`config.mk`:
```
export PLATFORM = ihp-sg13g2
export DESIGN_NAME = chip8_alu_seq
export DESIGN_NICKNAME = d
export VERILOG_FILES = /design/src/rtl/chip8_pkg.sv /design/src/rtl/chip8_alu_seq.sv
export SDC_FILE = /design/constraint.sdc
export NUM_CORES = 1
export LEC_CHECK = 0
export BUFFER_PORTS_ARGS = -buffer_cell sg13g2_buf_4
export CORE_MARGIN = 18
export CORE_UTILIZATION = 48
export CTS_BUF_LIST = sg13g2_buf_4
export CTS_CLUSTER_SIZE = 6
export DETAILED_ROUTE_END_ITERATION = 8
export GPL_ROUTABILITY_DRIVEN = 0
export PLACE_DENSITY_LB_ADDON = 0.15
export SYNTH_ARGS = -nofsm -noshare
export SYNTH_HDL_FRONTEND = slang
export SYNTH_SLANG_ARGS = --single-unit
```
`constraint.sdc`:
```
create_clock -name clk -period 3 [get_ports clk]
set_clock_uncertainty 0.2 [all_clocks]
set_input_delay 0.6 -clock clk [delete_from_list [all_inputs] [get_ports clk]]
set_output_delay 0.6 -clock clk [all_outputs]
set_load 0.01 [all_outputs]
```
`src/rtl/chip8_pkg.sv`:
```
// ============================================================================
// Module      : chip8_pkg
// Description : Shared definitions for the CHIP-8 8XYN execute sequencer:
//               ALU op codes, sequencer state encoding and the legal-N test.
// Revision    : 1.0 - initial release
// ============================================================================
`default_nettype none

package chip8_pkg;

  // ALU operation codes, equal to the low nibble of an 8XYN opcode
  localparam logic [3:0] ALU_LD  = 4'h0;
  localparam logic [3:0] ALU_OR  = 4'h1;
  localparam logic [3:0] ALU_AND = 4'h2;
  localparam logic [3:0] ALU_XOR = 4'h3;
  localparam logic [3:0] ALU_ADD = 4'h4;
  localparam logic [3:0] ALU_SUB = 4'h5;
  localparam logic [3:0] ALU_SHR = 4'h6;
  localparam logic [3:0] ALU_RSB = 4'h7;
  localparam logic [3:0] ALU_SHL = 4'hE;

  // Sequencer state encoding
  localparam logic [2:0] C_ST_IDLE  = 3'd0;
  localparam logic [2:0] C_ST_RD_X  = 3'd1;
  localparam logic [2:0] C_ST_RD_Y  = 3'd2;
  localparam logic [2:0] C_ST_CAP   = 3'd3;
  localparam logic [2:0] C_ST_EXEC  = 3'd4;
  localparam logic [2:0] C_ST_WB_VF = 3'd5;
  localparam logic [2:0] C_ST_ILL   = 3'd6;

  typedef enum logic [2:0] {
    ST_IDLE  = C_ST_IDLE,
    ST_RD_X  = C_ST_RD_X,
    ST_RD_Y  = C_ST_RD_Y,
    ST_CAP   = C_ST_CAP,
    ST_EXEC  = C_ST_EXEC,
    ST_WB_VF = C_ST_WB_VF,
    ST_ILL   = C_ST_ILL
  } state_t;

  // True for the N nibbles the ALU implements
  function automatic logic is_legal_n(input logic [3:0] n);
    logic ok;
    case (n)
      ALU_LD, ALU_OR, ALU_AND, ALU_XOR,
      ALU_ADD, ALU_SUB, ALU_SHR, ALU_RSB, ALU_SHL: ok = 1'b1;
      default:                                     ok = 1'b0;
    endcase
    return ok;
  endfunction

endpackage

`default_nettype wire

```
`src/rtl/chip8_alu_seq.sv`:
```
// ============================================================================
// Module      : chip8_alu_seq
// Description : Execute sequencer for CHIP-8 8XYN register-register
//               instructions. Reads Vx then Vy through one synchronous
//               register-file port, drives the external combinational ALU,
//               writes Vx and then (if requested by the ALU) VF.
// Optional    : CHIP8_SHIFT_VY_QUIRK_EN - shifts (N=6/E) take Vy as the
//               operand (COSMAC behaviour); default shifts Vx in place.
// Ports       : clk, rst              - clock, synchronous active-high reset
//               op_valid/op_ready     - opcode handshake
//               opcode                - {4'h8, x, y, n}
//               done / illegal        - one-cycle retire / reject pulses
//               rf_raddr / rf_rdata   - register-file read port (1-cycle)
//               rf_we/waddr/wdata     - register-file write port
//               alu_a/b/op            - ALU operands and op
//               alu_out/vf_wr/carry   - ALU result, VF request, flag
// Revision    : 1.0 - initial release
// ============================================================================
`default_nettype none

module chip8_alu_seq
  import chip8_pkg::*;
#(
  parameter logic [3:0] VF_ADDR   = 4'hF,
  parameter int         RF_RD_LAT = 1
) (
  input  logic        clk,
  input  logic        rst,
  input  logic        op_valid,
  output logic        op_ready,
  input  logic [15:0] opcode,
  output logic        done,
  output logic        illegal,
  output logic [3:0]  rf_raddr,
  input  logic [7:0]  rf_rdata,
  output logic        rf_we,
  output logic [3:0]  rf_waddr,
  output logic [7:0]  rf_wdata,
  output logic [7:0]  alu_a,
  output logic [7:0]  alu_b,
  output logic [3:0]  alu_op,
  input  logic [7:0]  alu_out,
  input  logic        alu_vf_wr,
  input  logic        alu_carry
);

  // The read pipeline below assumes data arrives exactly one cycle after the
  // address; any other latency would silently misalign the operand captures.
  generate
    if (RF_RD_LAT != 1) begin : g_bad_rd_lat
      $error("chip8_alu_seq: RF_RD_LAT must be 1");
    end
  endgenerate

  state_t     r_state;
  state_t     w_next;
  logic [3:0] r_x;
  logic [3:0] r_y;
  logic [3:0] r_n;
  logic [7:0] r_a;
  logic [7:0] r_b;
  logic       r_flag;
  logic       r_vfw;
  logic       w_legal;
  logic       w_xfer;
  logic       w_shift_vy;

  assign w_legal = (opcode[15:12] == 4'h8) && is_legal_n(opcode[3:0]);
  assign w_xfer  = op_valid && (r_state == ST_IDLE);

`ifdef CHIP8_SHIFT_VY_QUIRK_EN
  assign w_shift_vy = (r_n == ALU_SHR) || (r_n == ALU_SHL);
`else
  assign w_shift_vy = 1'b0;
`endif

  always_ff @(posedge clk) begin
    if (rst) begin
      r_state <= ST_IDLE;
      r_x     <= 4'h0;
      r_y     <= 4'h0;
      r_n     <= 4'h0;
      r_a     <= 8'h00;
      r_b     <= 8'h00;
      r_flag  <= 1'b0;
      r_vfw   <= 1'b0;
    end else begin
      r_state <= w_next;
      if (w_xfer) begin
        r_x <= opcode[11:8];
        r_y <= opcode[7:4];
        r_n <= opcode[3:0];
      end
      // Read data lags the address by one cycle: Vx lands while Vy is
      // being addressed, Vy lands in CAP.
      if (r_state == ST_RD_Y) r_a <= rf_rdata;
      if (r_state == ST_CAP)  r_b <= rf_rdata;
      if (r_state == ST_EXEC) begin
        r_flag <= alu_carry;
        r_vfw  <= alu_vf_wr;
      end
    end
  end

  always_comb begin
    w_next   = r_state;
    op_ready = 1'b0;
    done     = 1'b0;
    illegal  = 1'b0;
    rf_raddr = 4'h0;
    rf_we    = 1'b0;
    rf_waddr = 4'h0;
    rf_wdata = 8'h00;
    alu_a    = r_a;
    alu_b    = r_b;
    alu_op   = r_n;

    case (r_state)
      ST_IDLE: begin
        op_ready = 1'b1;
        if (op_valid) w_next = w_legal ? ST_RD_X : ST_ILL;
      end
      ST_RD_X: begin
        rf_raddr = r_x;
        w_next   = ST_RD_Y;
      end
      ST_RD_Y: begin
        rf_raddr = r_y;
        w_next   = ST_CAP;
      end
      ST_CAP: begin
        w_next = ST_EXEC;
      end
      ST_EXEC: begin
        if (w_shift_vy) alu_a = r_b;
        rf_we    = 1'b1;
        rf_waddr = r_x;
        rf_wdata = alu_out;
        if (alu_vf_wr) begin
          w_next = ST_WB_VF;
        end else begin
          done   = 1'b1;
          w_next = ST_IDLE;
        end
      end
      ST_WB_VF: begin
        // Issued strictly after the Vx write so that x==F ends with the flag
        rf_we    = r_vfw;
        rf_waddr = VF_ADDR;
        rf_wdata = {7'b0, r_flag};
        done     = 1'b1;
        w_next   = ST_IDLE;
      end
      ST_ILL: begin
        illegal = 1'b1;
        w_next  = ST_IDLE;
      end
      default: begin
        w_next = ST_IDLE;
      end
    endcase

    // Reset aborts the instruction in the cycle it is asserted
    if (rst) begin
      rf_we   = 1'b0;
      done    = 1'b0;
      illegal = 1'b0;
    end
  end

endmodule

`default_nettype wire

```
# Word-level counts from Yosys, hierarchy flattened
# Memory sizes are Yosys's and may differ from the RTL's.
# Index checks and enable logic that the tools add are counted.
# totals
reg_bits,33
rom_bits,16
in_bits,37
output_inout_bits,40
word_cells,35
n_memories,1
# classes
n_eq_ne,8
n_mux,15
n_reduce_logical,3
# mem_list
memory,words,width,read_ports,rd_ports_with_merged_regs,wr,line,text
(no name shown),16,1,1,0,0,chip8_pkg.sv:44,case (n)
# op_table
cell,n
4-bit one-hot mux with 2 select lines,2
8-bit one-hot mux with 2 select lines,1
3-bit one-hot mux with 5 select lines,1
3-bit equality test (second input constant),3
3-bit 2-to-1 mux,3
3-bit by 2-bit equality test with 1-bit output (second input constant),2
1-bit 2-to-1 mux,6
4-bit equality test (second input constant),1
1-bit one-hot mux with 2 select lines,2
3-bit by 1-bit equality test with 1-bit output (second input constant),1
3-bit logical NOT,1
1-bit logical AND,2
2-bit inequality test (second input constant),1

# Longest topological paths before layout
# Gate-level depths: netlist of the first run.
# logic_depth
word_depth,5
mapped_depth,6
depth_no_buf,4

# Least setup slack after synthesis of the first run
# Ideal clock, no wire load.
# synth_timing
kind,input -> output
startpoint,input port rst
endpoint,output port done
arrival_ps,868
t_required_ps,2200
path_slack_ps,1332
stages,2
n_path_buf,1
path_cell_list,buf_1 > nor3_1
# synth_via
elab_chain_len,1
# synth_lines
item,line,text
start: declaration,chip8_alu_seq.sv:28,"input logic rst,"
1-bit 2-to-1 mux,chip8_alu_seq.sv:164,if (rst) begin
end: declaration,chip8_alu_seq.sv:32,"output logic done,"
# No other way between the ends.

# Worst setup path in the final report of the first run
# layout_timing
startpoint,register r_state[1]
endpoint,output port rf_wdata[5]
# layout_via
elab_chain_len,2
elab_cells_between_ends,3
classes_between,eq/ne (2); mux (1)
# layout_lines
item,line,text
start: declaration,chip8_alu_seq.sv:55,state_t r_state;
start signal: assignment,chip8_alu_seq.sv:88,r_state <= w_next;
3-bit equality test,chip8_alu_seq.sv:118,case (r_state)
8-bit one-hot mux with 2 select lines *,chip8_alu_seq.sv:118,
end: declaration,chip8_alu_seq.sv:38,"output logic [7:0] rf_wdata,"
# Every way passes the cells marked *; elsewhere a longest branch is shown, timed or not.

==> summary.md, run 1 <==
| Metric | Value |
|---|---|
| Upper clock frequency limit | 515 MHz |
| Share of Yosys cell area claimed by the top area cell type | 0.509 |
| P_sw | 251 uW |
| Syn Std Cell Area | 3180 sq um |
| Power per Cell Area | 244 nW/um^2 |
| Maximum VDD drop | 1770 uV |
| Setup violations, final | 0 |
| Slowest cell delay on critical path | 220 ps |
| Placed Cells incl. Taps | 313 |
| Root buf cell | buf_4 |
| Post-CTS setup buffers | 0 |
| Clock power frac | 0.201 |
| Cts hold-fix bufs | 0 |
| Setup_tns | 0 ps |
| Worst EP arrival | 1140 ps |
| Largest net degree at the start of global routing | 9 |
| Count leader, synth | nand2_1 |
| Crit path required time | 2200 ps |
| Vias per cell | 4.93 |
| Global-route wire length before repair | 11000 um |
| Die area | 13800 sq um |
| Startpoint type of the worst setup path | flip-flop |
| YS warnings | 1 |
| Status | completed |
| Starting Density | 0.496 |
| Final worst path period share | 0.647 |
| Vias | 1623 |
| Top FF cell, synth | dfrbpq_1 |
| Final wirelength | 6920 um |
| Area leader, netlist | dfrbpq_1 |
| Core area | 6400 sq um |
| Unrepaired setup endpoints after global routing | false |
| Synth-to-layout area growth | 46.2% |
| CTS Buf Count | 9 |
| Total grt overflow | 0 |
| Fin cells | 329 |
| # fillers | 314 |
| Worst-path cell chain | nand2b_1 > nor2_2 > buf_1 > and2_1 > buf_4 |
| Commonest cells in the netlist | 52 x nand2_1, 33 x dfrbpq_1, 26 x a21oi_1, 15 x nor2_1, 11 x nand2_2 |
| Post-layout net count | 361 |
| MaxCap Viol Count | 0 |
| TritonCTS Sinks | 33 |
| Synth Register Bits | 33 |
| Vias in the first global route | 1702 |
| Crit path max fanout | 7 |
| Final Util | 0.725 |
| IO buf count | 76 |
| CTS tree | built |
| Synth Instances | 202 |
| Die width | 117 um |
| Initial antenna violation count | 0 |
| Slew HR | 0.899 |
| Drc violations | 0 |
| Critical path endpoint category | output port |
| Clock-pin slew on the worst setup and hold paths | 40 ps |
| Io pins | 77 |
| Initial DRT Pass Iterations | 4 |
| Sw Ratio | 0.221 |
| Synth area leaders | dfrbpq_1 51%, nand2_1 12%, a21oi_1 7.4% |
| # diodes | 0 |
| Count of pins over their slew limit | 0 |
| Final Hold Viols | 0 |
| Clock Latency Late Sink | 220 ps |
| Pins over their fanout limit | 0 |
| # rows | 21 |
| Leak | 0.143 uW |
| Iter 0 DRT Violations | 113 |
| Sequential share of the synthesized area | 0.509 |
| Sequential Power Share | 0.588 |
| Slew @ Worst Pin | 254 ps |
| Placed wire-length estimate | 5750 um |
| Comb pwr share | 0.211 |
| Worst Hold Class | flip-flop to flip-flop |
| Fin area | 4640 sq um |
| Min cycle time layout | 1940 ps |
| DP Area | 4470 sq um |
| Syn Area/Cell | 15.7 sq um |
| Htree depth | 3 |
| Synth cell types | 27 |
| CTS max path bufs | 2 |
| Remaining antenna violation count | 0 |
| Vert. Die Dim | 117 um |
| Wire per inst | 21.0 um |
| Layout cell share with drive strength beyond 1 | 0.337 |
| Post-CTS Resized | 0 |
| Critical path class | flip-flop to output port |
| Tapcells | 0 |
| Slowest CP cell | dfrbpq_1 |
| GR Util All Layers | 0.0737 |
| Internal power | 883 uW |
kinds of logic after synthesis:
group	Yosys count	synth area share
buffers and inverters	14	0.0491
other	1	0.00229
AOI/OAI and AO/OA	46	0.153
DFF	33	0.509
and+or+nand+nor	108	0.286
path summary, 6_finish.rpt:
kind | cells after the start | slack (ps) | from | to
worst max-delay path | 5 | 1060 | r_state[1] | rf_wdata[5]
worst min-delay path | 2 | 100 | alu_b[0] | alu_b[0]
worst max register to register | 6 | 1520 | r_state[0] | r_y[0]
worst min register to register | 2 | 100 | alu_b[0] | alu_b[0]
placed cells by master (no fill, tap or decap):
master	count
and2_1	9
a21o_1	2
nand3b_1	2
or2_1	1
a21oi_2	10
a21oi_1	26
dfrbpq_1	33
buf_4	85
buf_1	15
a22oi_1	4
inv_1	9
nand2_1	52
nor3_2	1
and4_1	1
nand2_2	11
nand3_1	1
nor2_2	2
and2_2	1
nand2b_1	3
nor2b_1	5
nand2b_2	1
nor3_1	3
o21ai_1	4
tiehi	33
nor2_1	15
per-stage QoR:
step	setup WS, ps	hold slack, ps	total power (uW)
after CTS	1050	107	1140
final	1060	104	1130
after global routing	917	123	1190
after floorplan	1330	85.2	814
after detailed placement	1250	96.5	916
after global placement	1260	90.3	911
area by class of cell:
class,count,area [sq um],area share
clock buffer,9,131,0.0281
clock inverter,7,38.1,0.00821
inverter,2,10.9,0.00234
timing repair buffer,91,1210,0.261
tie,33,240,0.0516
multi-input combinational,154,1400,0.301
sequential,33,1620,0.348
metal layers:
layer | vias to the layer above | routed length [um] | track usage
Metal3 | 17 | 2620 | 0.0986
Metal1 | 905 | - | -
Metal4 | 0 | 80 | 0
Metal2 | 701 | 4220 | 0.212
Metal5 | - | 0 | 0
critical path: cells and delay by family, from the launching register on:
family        cells  cell delay (ps)
simple gates      3              440
buf+inv           2              260
flops             1              220
power by group through the flow:
stage	Sequential, uW	Clock (uW)	Combinational [uW]
6_report	667	228	240
4_1_cts	667	233	243
5_1_grt	670	253	265
2_1_floorplan	672	0	142
3_5_place_dp	674	0	242
3_3_place_gp	673	0	237
state kept, by name, summed over array words and instances, names as in the netlist:
signal and count:
r_state 3, r_a 8, r_x 4, r_vfw 1, r_y 4, alu_b 8, alu_op 4, r_flag 1
Note: power is estimated with default switching activity, not from simulation.
==> run 2: changes to the inputs <==
==> constraint.sdc (replaced) <==
create_clock -name clk -period 1.85 [get_ports clk]
set_clock_uncertainty 0.2 [all_clocks]
set_input_delay 0.37 -clock clk [delete_from_list [all_inputs] [get_ports clk]]
set_output_delay 0.37 -clock clk [all_outputs]
set_load 0.01 [all_outputs]
==> summary.md, run 2 (synthesized netlist as in run 1, its figures left out) <==
| Metric | Value |
|---|---|
| Commonest non-fill, non-tap cell in the layout | buf_4 |
| Worst Hold Class | flip-flop to flip-flop |
| Startpoint type of the worst setup path | flip-flop |
| Crit path launch | r_state[1] |
| Global-route wire length before repair | 10400 um (-5.2%) |
| Slowest CP cell | dfrbpq_1 |
| Post-CTS Resized | 0 (unchanged) |
| Vert. Die Dim | 117 um (unchanged) |
| Cts hold-fix bufs | 0 (unchanged) |
| Synth-to-layout area growth | 46.3% (about the same) |
| IO buf count | 76 (unchanged) |
| RR Startpoint | r_state[2] |
| Upper clock frequency limit | 602 MHz |
| Setup violations, final | 0 (unchanged) |
| Die area | 13800 sq um (unchanged) |
| Hold slack final | 101 ps (-3.01 ps) |
| Worst setup endpoint | rf_raddr[2] |
| Worst r2r dst | r_y[3] |
| TritonCTS Sinks | 33 (unchanged) |
| Layout cell share with drive strength beyond 1 | 0.340 (+0.00304) |
| Starting Density | 0.496 (unchanged) |
| Flop2flop setup slack | 440 ps (-1080 ps) |
| Slew @ Worst Pin | 209 ps (-45.5 ps) |
| CTS max path bufs | 2 (unchanged) |
| Vias | 1610 (-0.80%) |
| Status | completed |
| Tapcells | 0 (unchanged) |
| Core area | 6400 sq um (unchanged) |
| Worst EP arrival | 1090 ps (-50 ps) |
| Final worst path period share | 0.898 |
| Power per Cell Area | 394 nW/um^2 (+61%) |
| Post-layout net count | 361 (unchanged) |
| Min cycle time layout | 1660 ps |
| GR Util All Layers | 0.0689 (-0.00483) |
| Worst path depth | 5 (unchanged) |
| Drc violations | 0 (unchanged) |
| Io pins | 77 (unchanged) |
| Initial antenna violation count | 0 (unchanged) |
| Total grt overflow | 0 (unchanged) |
| Unrepaired setup endpoints after global routing | false |
| Clock Latency Late Sink | 210 ps (about the same) |
| Count of pins over their slew limit | 0 (unchanged) |
| Worst-path cell chain | buf_1 > nor2b_1 > a22oi_1 > nor2_1 > buf_4 |
| Root buf cell | buf_4 |
| Die width | 117 um (unchanged) |
| Maximum VDD drop | 3250 uV (+84%) |
| MaxCap Viol Count | 0 (unchanged) |
| Vias in the first global route | 1689 (-0.76%) |
| # rows | 21 (unchanged) |
| Placed wire-length estimate | 5610 um (-2.4%) |
| Htree depth | 3 (unchanged) |
| # diodes | 0 (unchanged) |
| Clock-pin slew on the worst setup and hold paths | 40 ps (about the same) |
| Vias per cell | 4.89 (-0.80%) |
| Slowest cell delay on critical path | 210 ps (about the same) |
| Post-CTS setup buffers | 0 (unchanged) |
| Iter 0 DRT Violations | 55 (-51%) |
| Largest net degree at the start of global routing | 9 (unchanged) |
| CTS tree | built |
| Crit path max fanout | 6 (-1) |
| Pins over their fanout limit | 0 (unchanged) |
| Setup_tns | 0 ps (unchanged) |
| CTS Buf Count | 9 (unchanged) |
| Critical path endpoint category | output port |
| Final Hold Viols | 0 (unchanged) |
| Slew HR | 0.917 (+0.0182) |
| Leak | 0.137 uW (-4.4%) |
| Cell family with most CP delay | simple AND/OR/NAND/NOR gates |
| Buf/Inv on CP | 2 (unchanged) |
| Wire per inst | 20.1 um (-4.3%) |
| Path depth of the worst reg2reg path | 6 (unchanged) |
| Commonest non-fill, non-tap cells in the layout | 85 x buf_4, 52 x nand2_1, 33 x dfrbpq_1, 33 x tiehi, 26 x a21oi_1 |
| Remaining antenna violation count | 0 (unchanged) |
| Final wirelength | 6620 um (-4.3%) |
| Crit path required time | 1280 ps (-920 ps) |
| Initial DRT Pass Iterations | 4 (unchanged) |
| Critical path class | flip-flop to output port |
[run 2: cell count changes in the layout (fill, tap and decap cells not counted)]
cell and delta:
buf_2 +1, buf_1 -1
[run 2: layout make-up]
cell class                      instances  area, sq um
Fill cell                             338         1760
Sequential cell                        33         1620
Multi-Input combinational cell        154         1400
Timing Repair Buffer                   91         1210
Tie cell                               33          240
Clock buffer                            9          131
Clock inverter                          7         38.1
Inverter                                2         10.9
[run 2: worst min-delay path by stage]
| stage | endpoint | from | slack, ps | cells after the start |
|---|---|---|---|---|
| after floorplan | r_flag | r_flag | 90 | 2 |
| after global placement | alu_b[1] | alu_b[1] | 90 | 2 |
| after detailed placement | r_a[2] | r_a[2] | 90 | 2 |
| after CTS | r_flag | rst | 100 | 2 |
| after global routing | r_flag | rst | 80 | 2 |
| final | alu_b[4] | alu_b[4] | 100 | 2 |
[run 2: routing by layer]
layer,vias up,wire length (um),track usage
Metal3,15,2540,0.0950
Metal4,2,82,0
Metal2,687,3990,0.194
Metal5,-,5,0
Metal1,906,-,-
[run 2: where the power goes]
part,total [uW],switching (uW),internal (uW)
registers,1080,28.3,1050
logic,386,196,190
clock network,363,174,189
[run 2: tightest hold or removal path, delay by kind of cell (launching register included)]
kind / cells / cell delay, ps
AOI/OAI and AO/OA: 1 / 50
DFF: 1 / 180
and+or+nand+nor: 1 / 30
[run 2: metrics by stage]
| stage | cells | instance area, sq um | power, uW | worst slack, ps | util |
|---|---|---|---|---|---|
| final | 329 | 4640 | 1830 | 188 | 0.726 |
| after global routing | 329 | 4640 | 1910 | 80.4 | 0.726 |
| after CTS | 329 | 4640 | 1850 | 174 | 0.726 |
| after detailed placement | 313 | 4480 | 1490 | 419 | 0.699 |
| after global placement | 313 | 4480 | 1480 | 430 | 0.699 |
| after floorplan | 234 | 3410 | 1320 | 585 | - |
==> run 3: changes to the inputs <==
--- a/config.mk
+++ b/config.mk
@@ -6,6 +6,7 @@
 export NUM_CORES = 1
 export LEC_CHECK = 0
 export BUFFER_PORTS_ARGS = -buffer_cell sg13g2_buf_4
+export CORE_ASPECT_RATIO = 0.9
 export CORE_MARGIN = 18
 export CORE_UTILIZATION = 48
 export CTS_BUF_LIST = sg13g2_buf_4
==> summary.md, run 3 (synthesized netlist as in run 1, its figures left out) <==
| Metric | Value |
|---|---|
| Status | completed |
| Post-CTS setup buffers | 0 (unchanged) |
| Maximum VDD drop | 7180 uV (+120%) |
| Internal power | 1430 uW (about the same) |
| Count of pins over their slew limit | 0 (unchanged) |
| Wire per inst | 20.3 um (+0.94%) |
| Commonest non-fill, non-tap cells in the layout | 85 x buf_4, 52 x nand2_1, 33 x dfrbpq_1, 33 x tiehi, 26 x a21oi_1 |
| Min cycle time layout | 1660 ps (+1.44 ps) |
| Pins over their fanout limit | 0 (unchanged) |
| Placed wire-length estimate | 5580 um (-0.62%) |
| Critical path endpoint category | output port |
| Final wirelength | 6680 um (+0.94%) |
| Vias per cell | 4.86 (-0.62%) |
| TritonCTS Sinks | 33 (unchanged) |
| Layout cell share with drive strength beyond 1 | 0.337 (-0.00304) |
| Slowest CP cell | dfrbpq_1 |
| Worst-path cell chain | buf_1 > nor2b_1 > a22oi_1 > nor2_1 > buf_4 |
| Die area | 13800 sq um (about the same) |
| Clock-pin slew on the worst setup and hold paths | 40 ps (about the same) |
| Comb pwr share | 0.210 (about the same) |
| Iter 0 DRT Violations | 79 (+44%) |
| Startpoint type of the worst setup path | flip-flop |
| Remaining antenna violation count | 0 (unchanged) |
| Power per Cell Area | 395 nW/um^2 (+0.17%) |
| Worst Hold Class | flip-flop to flip-flop |
| Sw Ratio | 0.219 (+0.00146) |
| Initial antenna violation count | 0 (unchanged) |
| Slew @ Worst Pin | 249 ps (+40.2 ps) |
| Total Power | 1830 uW (+0.13%) |
| Vias | 1600 (-0.62%) |
| Commonest non-fill, non-tap cell in the layout | buf_4 |
| Vias in the first global route | 1715 (+1.5%) |
| CTS max path bufs | 2 (unchanged) |
| Seq. cell area | 1620 sq um (unchanged) |
| Cts hold-fix bufs | 0 (unchanged) |
| # rows | 20 (-4.8%) |
| Clock power frac | 0.199 (about the same) |
| Slew HR | 0.901 (-0.0160) |
| Drc violations | 0 (unchanged) |
| Setup_tns | 0 ps (unchanged) |
| Final Hold Viols | 0 (unchanged) |
| Critical path class | flip-flop to output port |
| Tapcells | 0 (unchanged) |
| Unrepaired setup endpoints after global routing | false |
| Sequential Power Share | 0.590 (about the same) |
| Fin cells | 329 (unchanged) |
| Slowest cell delay on critical path | 210 ps (about the same) |
| Synth-to-layout area growth | 46.2% (about the same) |
| Final Util | 0.719 (-0.00680) |
| Placed Cells incl. Taps | 313 (unchanged) |
| Setup violations, final | 0 (unchanged) |
| IO buf count | 76 (unchanged) |
| Post-CTS Resized | 0 (unchanged) |
| Upper clock frequency limit | 601 MHz (about the same) |
| P_sw | 401 uW (+0.80%) |
| Clock Latency Late Sink | 210 ps (about the same) |
| GR Util All Layers | 0.0708 (+0.00186) |
| # fillers | 315 (-6.8%) |
| Vert. Die Dim | 113 um (-3.6%) |
| # diodes | 0 (unchanged) |
| Core area | 6460 sq um (+0.91%) |
| Final worst path period share | 0.899 (about the same) |
| Post-layout net count | 361 (unchanged) |
| Htree depth | 3 (unchanged) |
| CTS Buf Count | 9 (unchanged) |
| MaxCap Viol Count | 0 (unchanged) |
| Worst EP arrival | 1090 ps (about the same) |
| CTS tree | built |
| Die width | 122 um (+3.8%) |
| Io pins | 77 (unchanged) |
| Crit path required time | 1280 ps (about the same) |
| Crit path max fanout | 7 (+1) |
| Multi-input gate area | 1400 sq um (unchanged) |
| Starting Density | 0.492 (-0.00446) |
| Root buf cell | buf_4 |
| Initial DRT Pass Iterations | 4 (unchanged) |
| Leak | 0.146 uW (+6.9%) |
| Hold slack final | 102 ps (+0.0700 ps) |
| Largest net degree at the start of global routing | 9 (unchanged) |
| Global-route wire length before repair | 10800 um (+3.5%) |
| Total grt overflow | 0 (unchanged) |
run 3: power by group through the flow:
stage | logic (uW) | registers [uW] | clock network [uW]
global placement | 383 | 1090 | 0
detailed placement | 387 | 1090 | 0
global route | 429 | 1090 | 408
finish | 386 | 1080 | 366
floorplan | 230 | 1090 | 0
CTS | 389 | 1080 | 378
run 3: worst max-delay path, delay by kind of cell (launching register included):
kind / cells / cell delay (ps)
compound gates: 1 / 110
buf+inv: 2 / 270
flops: 1 / 210
simple gates: 2 / 290
run 3: worst paths after layout:
check	start	end	slack (ps)	cells past startpoint
max	r_state[0]	rf_raddr[0]	190	5
max reg2reg	r_state[1]	alu_b[3]	500	6
min reg2reg	r_a[7]	r_a[7]	100	2
min	r_a[7]	r_a[7]	100	2
run 3: routing by layer:
layer   wire, um  global-route usage  vias up
Metal4        22                   0        0
Metal3      3050               0.111        8
Metal2      3620               0.180      693
Metal5         0                   0        -
Metal1         -                   -      899
run 3: stage by stage:
step	worst slack (ps)	area, sq um
CTS	167	4640
detailed placement	413	4470
finish	186	4640
global placement	439	4470
global route	38.5	4640
floorplan	585	3410
run 3: layout make-up:
class	count	share of cell area
clock buffers	9	0.0281
clock inverters	7	0.00821
repair buffers	91	0.261
tie cells	33	0.0516
inverters	2	0.00234
flip-flops and latches	33	0.348
multi-input cells	154	0.301
